**src/rtl/kgp_mc_ctrl.sv**
```systemverilog
// Multi-cycle control sequencer for the KGP RISC datapath (fetch/decode/exec/mem/wb).
// Optional retired-instruction counter enabled by defining KGP_MC_PERF_EN.
module kgp_mc_ctrl #(
    parameter int MEM_TIMEOUT = 16
) (
    input  logic       clk,
    input  logic       rst,
    input  logic       start,
    input  logic [5:0] opcode,
    input  logic       br_taken,
    input  logic       mem_ack,
    output logic       mem_req,
    output logic       mem_we,
    output logic       ir_write,
    output logic       pc_write,
    output logic [1:0] pc_src,
    output logic       ext_sel,
    output logic       alu_src_imm,
    output logic       reg_write,
    output logic       wb_sel,
    output logic       busy,
    output logic       error,
    output logic [2:0] state
`ifdef KGP_MC_PERF_EN
    ,
    output logic [31:0] retired
`endif
);

    localparam logic [2:0] S_IDLE   = 3'd0;
    localparam logic [2:0] S_FETCH  = 3'd1;
    localparam logic [2:0] S_DECODE = 3'd2;
    localparam logic [2:0] S_EXEC   = 3'd3;
    localparam logic [2:0] S_MEM    = 3'd4;
    localparam logic [2:0] S_WB     = 3'd5;
    localparam logic [2:0] S_HALT   = 3'd6;
    localparam logic [2:0] S_ERROR  = 3'd7;

    localparam logic [2:0] C_ALUR = 3'd0;
    localparam logic [2:0] C_ALUI = 3'd1;
    localparam logic [2:0] C_LOGI = 3'd2;
    localparam logic [2:0] C_LD   = 3'd3;
    localparam logic [2:0] C_ST   = 3'd4;
    localparam logic [2:0] C_BR   = 3'd5;
    localparam logic [2:0] C_JMP  = 3'd6;

    localparam logic [7:0] TO_LAST = 8'(MEM_TIMEOUT - 1);

    logic [2:0] state_nx;
    logic [2:0] cls;
    logic [7:0] wait_cnt;
    logic       in_mem;
    logic       timeout_hit;
    logic       imm_phase;
    logic       retire;

    assign in_mem      = (state == S_FETCH) || (state == S_MEM);
    // The ack wins over the timeout when both land in the same cycle.
    assign timeout_hit = in_mem && !mem_ack && (wait_cnt == TO_LAST);
    assign imm_phase   = (state == S_EXEC) || (state == S_MEM) || (state == S_WB);

    always_comb begin
        state_nx = state;
        retire   = 1'b0;
        case (state)
            S_IDLE:   if (start) state_nx = S_FETCH;
            S_FETCH: begin
                if (mem_ack)          state_nx = S_DECODE;
                else if (timeout_hit) state_nx = S_ERROR;
            end
            S_DECODE: begin
                if (opcode == 6'h3f)                              state_nx = S_HALT;
                else if (opcode[5:3] == 3'b000 && opcode[2:0] != 3'd7) state_nx = S_EXEC;
                else                                              state_nx = S_ERROR;
            end
            S_EXEC: begin
                case (cls)
                    C_BR, C_JMP: begin
                        state_nx = S_FETCH;
                        retire   = 1'b1;
                    end
                    C_LD, C_ST: state_nx = S_MEM;
                    default:    state_nx = S_WB;
                endcase
            end
            S_MEM: begin
                if (mem_ack) begin
                    if (cls == C_ST) begin
                        state_nx = S_FETCH;
                        retire   = 1'b1;
                    end else begin
                        state_nx = S_WB;
                    end
                end else if (timeout_hit) begin
                    state_nx = S_ERROR;
                end
            end
            S_WB: begin
                state_nx = S_FETCH;
                retire   = 1'b1;
            end
            default: state_nx = state;
        endcase
    end

    always_comb begin
        mem_req     = in_mem;
        mem_we      = (state == S_MEM) && (cls == C_ST);
        ir_write    = (state == S_FETCH) && mem_ack;
        pc_write    = 1'b0;
        pc_src      = 2'd0;
        ext_sel     = imm_phase && (cls == C_LOGI);
        alu_src_imm = imm_phase && ((cls == C_ALUI) || (cls == C_LOGI) ||
                                    (cls == C_LD) || (cls == C_ST));
        reg_write   = (state == S_WB);
        wb_sel      = (state == S_WB) && (cls == C_LD);
        busy        = (state != S_IDLE) && (state != S_HALT) && (state != S_ERROR);
        error       = (state == S_ERROR);
        if (state == S_FETCH && mem_ack) begin
            pc_write = 1'b1;
        end else if (state == S_EXEC && cls == C_BR) begin
            pc_write = br_taken;
            pc_src   = 2'd1;
        end else if (state == S_EXEC && cls == C_JMP) begin
            pc_write = 1'b1;
            pc_src   = 2'd2;
        end
    end

    // The wait counter restarts whenever the FSM enters or leaves a memory state.
    always_ff @(posedge clk or posedge rst) begin
        if (rst) begin
            state    <= S_IDLE;
            cls      <= C_ALUR;
            wait_cnt <= 8'd0;
        end else begin
            state <= state_nx;
            if (state == S_DECODE) cls <= opcode[2:0];
            if (in_mem && state_nx == state) wait_cnt <= wait_cnt + 8'd1;
            else                             wait_cnt <= 8'd0;
        end
    end

`ifdef KGP_MC_PERF_EN
    always_ff @(posedge clk or posedge rst) begin
        if (rst)         retired <= 32'd0;
        else if (retire) retired <= retired + 32'd1;
    end
`else
    logic unused_retire;
    assign unused_retire = retire;
`endif

endmodule
```
**config.mk**
```make
export PLATFORM = ihp-sg13g2
export DESIGN_NAME = kgp_mc_ctrl
export DESIGN_NICKNAME = d
export VERILOG_FILES = /design/src/rtl/kgp_mc_ctrl.sv
export SDC_FILE = /design/constraint.sdc
export NUM_CORES = 1
export LEC_CHECK = 0
export BUFFER_PORTS_ARGS = -buffer_cell sg13g2_buf_1
export CORE_AREA = 18 18 81 84
export CTS_CLUSTER_SIZE = 8
export DETAILED_ROUTE_END_ITERATION = 12
export DIE_AREA = 0 0 99 102
export PLACE_DENSITY_LB_ADDON = 0.05
export REMOVE_ABC_BUFFERS = 1
export SLEW_MARGIN = 20
export SYNTH_ARGS = -nofsm -noshare
export SYNTH_HDL_FRONTEND = slang
export SYNTH_SLANG_ARGS = --single-unit
```
**constraint.sdc**
```tcl
create_clock -name clk -period 2.6 [get_ports clk]
set_input_delay 0 -clock clk [delete_from_list [all_inputs] [get_ports clk]]
set_output_delay 0 -clock clk [all_outputs]
set_load 0.005 [all_outputs]
```
== Word level (Yosys, flattened, before mapping) ==
Index checks and enable logic that the tools add are counted.

* Input port bits: 11
* Word-level logic and storage cells: 63
* Output and inout bits: 15
* Register bits: 14

* Reduce and logical (&&, ||, !) cells: 25
* Multiplexer cells: 16
* $add $sub $neg: 1
* Equality and inequality tests: 18

{| class="wikitable"
|+ Operators with widths
! cell !! count
|-
| $mux W3 || 7
|-
| $eq A3 B3 Y1 const B || 6
|-
| $pmux W3 S6 || 1
|-
| $logic_and A1 B1 Y1 || 13
|-
| $eq A3 B2 Y1 const B || 4
|-
| $ne A3 B3 Y1 const B || 3
|-
| $add A8 B1 Y8 const B || 1
|-
| $eq A8 B4 Y1 const B || 1
|-
| $mux W8 || 1
|-
| $eq A3 B1 Y1 const B || 2
|-
| $eq A6 B6 Y1 const B || 1
|-
| $logic_not A3 Y1 || 2
|-
| $logic_or A1 B1 Y1 || 6
|-
| $mux W2 || 3
|-
| $pmux W3 S2 || 1
|-
| $reduce_or A2 Y1 || 2
|-
| $eq A3 B3 Y1 || 1
|-
| $mux W1 || 3
|-
| $reduce_bool A3 Y1 || 1
|-
| $logic_not A1 Y1 || 1
|}

== Logic depth before layout (Yosys ltp) ==
* Depth in word-level cells: 10
* Gate-level depth with buffers: 7

== Worst setup path after synthesis ==
OpenSTA, ideal clock, no wires.

* Path type: register to register
* Start point: register wait_cnt[0]
* End point: register wait_cnt[4]
* Arrival: 0.940 ns
* Stages on the path, launching flop included: 7
* Path slack: 1.539 ns
* Required time: 2.479 ns
* Path through: dfrbpq_1 > nand4_1 > nor4_2 > nor4_1 > o21ai_1 > buf_4 > nor3_1

* Longest elaborated chain between the ends: 8

{| class="wikitable"
|+ Ends and longest elaborated chain
! what !! RTL line !! source
|-
| from (decl) || 51 || <nowiki>logic [7:0] wait_cnt;</nowiki>
|-
| from (signal assigned) || 139 || <nowiki>if (in_mem && state_nx == state) wait_cnt <= wait_cnt + 8'd1;</nowiki>
|-
| $eq A8 B4 Y1 || 59 || <nowiki>assign timeout_hit = in_mem && !mem_ack && (wait_cnt == TO_LAST);</nowiki>
|-
| $logic_and A1 B1 Y1 || 59 ||
|-
| $mux W3 || 69, 94 ||
|-
| $mux W3 (on tied branches) || 87, 68 ||
|-
| $pmux W3 S6 || 65 || <nowiki>case (state)</nowiki>
|-
| $eq A3 B3 Y1 || 139 ||
|-
| $logic_and A1 B1 Y1 || 139 ||
|-
| $mux W8 (*) || 139 ||
|}

Every way passes the cells marked *; elsewhere a longest branch is shown, timed or not.
A chain may end at the register's enable or synchronous reset.

== Final worst setup path ==
* Start point: register state[1]
* End point: register wait_cnt[4]

* Longest elaborated chain between the ends: 10

{| class="wikitable"
|+ Ends and longest elaborated chain
! what !! RTL line !! source
|-
| from (decl) || 23 || <nowiki>output logic [2:0] state</nowiki>
|-
| from (signal assigned) || 137 || <nowiki>state <= state_nx;</nowiki>
|-
| $eq A3 B1 Y1 or $eq A3 B3 Y1 (tied branches) || - ||
|-
| $logic_or A1 B1 Y1 || 57 || <nowiki>assign in_mem = (state == S_FETCH) || (state == S_MEM);</nowiki>
|-
| $logic_and A1 B1 Y1 (2 in a row) || 59 ||
|-
| $mux W3 || 69, 94 ||
|-
| $mux W3 (on tied branches) || 87, 68 ||
|-
| $pmux W3 S6 || 65 ||
|-
| $eq A3 B3 Y1 || 139 ||
|-
| $logic_and A1 B1 Y1 (*) || 139 ||
|-
| $mux W8 (*) || 139 ||
|}

Marked as above.

==> impl_metrics.tcl <==
set metrics [dict create \
    post-synth-top-count-cell "nor2_1" \
    multi_input_area_um2 934 \
    first_global_vias 947 \
    fin_crit_ns 1.43 \
    cts.repair_timing.setup_buffer_count 0 \
    finClkSkew_ns 0.00166 \
    yosys.area.top_type "dfrbpq_1" \
    route.detailed.vias_per_inst 5.99 \
    switchingPower_uw 282 \
    ff2ff_setup_slack_ns 1.17 \
    arrival_ns 1.48 \
    cts_hold_buf 0 \
    layout.cell_area.non_filler_mm2 0.00191 \
    clock-root-buffer "buf_2" \
    ys.flop_type "dfrbpq_1" \
    yosys_warnings 1 \
    grt_start_max_net_pins 9 \
    antenna_found_initial 0 \
    maximum_fanout_count_along_the_critical_path 8 \
    synthTopCellsByCount "nor2_1 (18), dfrbpq_1 (14)" \
    wl_per_cell_um 22.6 \
    synth_area_mm2 0.00171 \
    worst_rel_slew_slack 0.841 \
    cts_resized 0 \
    pins_over_their_fanout_limit 0 \
    worst_slew_pin_slew_ns 0.398 \
    post_synth_main_area_contributors "dfrbpq_1 (40%), nor2_1 (7.7%), mux2_1 (4.3%), xor2_1 (4.3%), or4_1 (3.4%)" \
    postLayoutSetupSlackWorst_ns 1.17 \
    status "completed" \
    endpoint_type_of_the_worst_setup_path "flop" \
    timing.hold.worst_endpoint "cls[2]" \
    share_of_the_clock_period_used_by_the_worst_path_after_layout 0.552 \
    cp_slowest_stage_delay_ns 0.34 \
    initial_utilization 0.426 \
    worstReg2RegEnd "wait_cnt[4]" \
    placement.io_buffers 25 \
    hold_viol 0 \
    power_leakage_uw 0.135 \
    cts.htree.levels 1 \
    clk_path_buf_depth 2 \
    fp.dieArea_mm2 0.0101 \
    insertedDiodeCount 0 \
    timing.critical_path.cells "buf_1, inv_1, a221oi_1, nor4_1, o21ai_1, nor3_1" \
    maxCapViolCount 0 \
    count_of_nets_after_finishing 156 \
    drt-pass1-iter-count 4 \
    grt_first_pass_wirelength_um 5530 \
    internal_power_uw 553 \
    synth-seq-cells 14 \
    synth.avg_cell_area_um2 15.1 \
    worst_hold_path_type "in2reg" \
    core_area_mm2 0.00401 \
    p_sw_frac 0.338 \
    tritoncts "built" \
    count_of_final_setup_violators 0 \
    finalSetupTns_ns 0 \
    cts_buffers 3 \
    cp_slowest_cell "o21ai_1" \
    detailed_place.area_mm2 0.00188 \
    rr_startpoint "state[1]" \
    hold_path.startpoint "opcode[2]" \
    ff2ff_path_depth 6 \
    seq_power_share 0.501 \
    detailed_place_hpwl_um 2640 \
    max_freq_mhz 697 \
    crit_required_ns 2.65 \
    synth.top_cell.area_share 0.402 \
    nFillCells 258 \
    worst_setup_hold_path_clk_slew_ns 0.08 \
    cts.sinks 14 \
    detail_route.drc_violations 0 \
    routabilityCongestion 0.512 \
    worst_hold_path.num_cells 2 \
    slew_violations 0 \
    finalHoldWorstSlack_ns 0.0221 \
    drt_wl_total_um 3230 \
    rows 17 \
    clk-insertion-delay-late_ns 0.17 \
    area_growth_pct 11.6 \
    yosysSeqAreaShare 0.402 \
    cp_class "reg2reg" \
    placement.setup.worst_slack_ns 1.21 \
    well_tap_count 0 \
    unrepaired_setup_endpoints_after_global_routing "no" \
    die_height_um 102 \
    via_count 856 \
    yosysUniqueCellTypes 28 \
    die_width_um 99 \
    pwr-share-clk 0.076 \
    antenna_left 0 \
    final_core_utilization 0.475 \
    power_frac_comb 0.423 \
    final_layout_size_suffix_gt1_frac 0.0280 \
    grt.overflow.total 0 \
    drt_iter0_markers 39 \
    power_density_mw_per_mm2 438 \
    seqCellArea_um2 686 \
    num_io_pins 26 \
    ir_drop_mv 2.92 \
    syn_inst 113 \
    groute.usage.overall 0.0482 \
    critPathLaunchType "flop" \
]
-- state kept, by name, summed over array words and instances (netlist names) --
signal,flops
cls,3
state,3
wait_cnt,8
-- placed cells by master (no fill, tap or decap), drive strengths merged, types with 3 or more instances in the layout --
cell     n
o21ai    5
mux2     4
a21oi    4
xor2     5
nand2b   6
nand2    5
buf     34
dfrbpq  14
or4      4
and3     4
nor3     3
and2     6
nor2b    6
nand3    4
xnor2    4
nor2    18
a221oi   3
nor4     3
inv      6
-- cell families after synthesis --
kind of cell	synth area share
AND/OR/NAND/NOR	0.355
flip-flops	0.402
AO/OA/AOI/OAI	0.0733
buffers and inverters	0.0510
XOR/XNOR	0.0765
multiplexers	0.0425
-- worst max-delay path by stage --
stage	start	slack, ns	end
floorplan	state[0]	1.44	wait_cnt[4]
global placement	state[1]	1.22	wait_cnt[4]
detailed placement	state[1]	1.21	wait_cnt[4]
CTS	state[1]	1.18	wait_cnt[4]
global route	state[1]	1.03	wait_cnt[4]
finish	state[1]	1.17	wait_cnt[4]
-- metrics by stage --
stage / total power [uW] / instances
floorplan: 650 / 109
global placement: 777 / 140
detailed placement: 781 / 140
CTS: 841 / 143
global route: 899 / 143
finish: 835 / 143
-- final cells by class --
class,count,area share
timing repair buffer,31,0.118
sequential,14,0.360
multi-input combinational,89,0.490
clock buffer,3,0.0143
inverter,6,0.0171
-- power by group through the flow --
stage	Clock, uW	Combinational (uW)	Sequential, uW
final	63.6	353	418
after global routing	73.8	401	424
after CTS	65.7	358	418
after detailed placement	0	357	424
after global placement	0	353	424
after floorplan	0	222	428
-- routing by layer --
metal   wire (um)  up-vias  track usage
Metal1          -      462            -
Metal4         43        0            0
Metal2       1750      386        0.121
Metal5          0        -            0
Metal3       1440        8       0.0762
-- critical path: cells and delay by family (launching register included) --
| kind | cells | cell delay [ns] |
|---|---|---|
| buffers and inverters | 2 | 0.27 |
| AO/OA/AOI/OAI | 2 | 0.57 |
| AND/OR/NAND/NOR | 2 | 0.20 |
| flip-flops | 1 | 0.27 |
(Power assumes the default switching activity.)
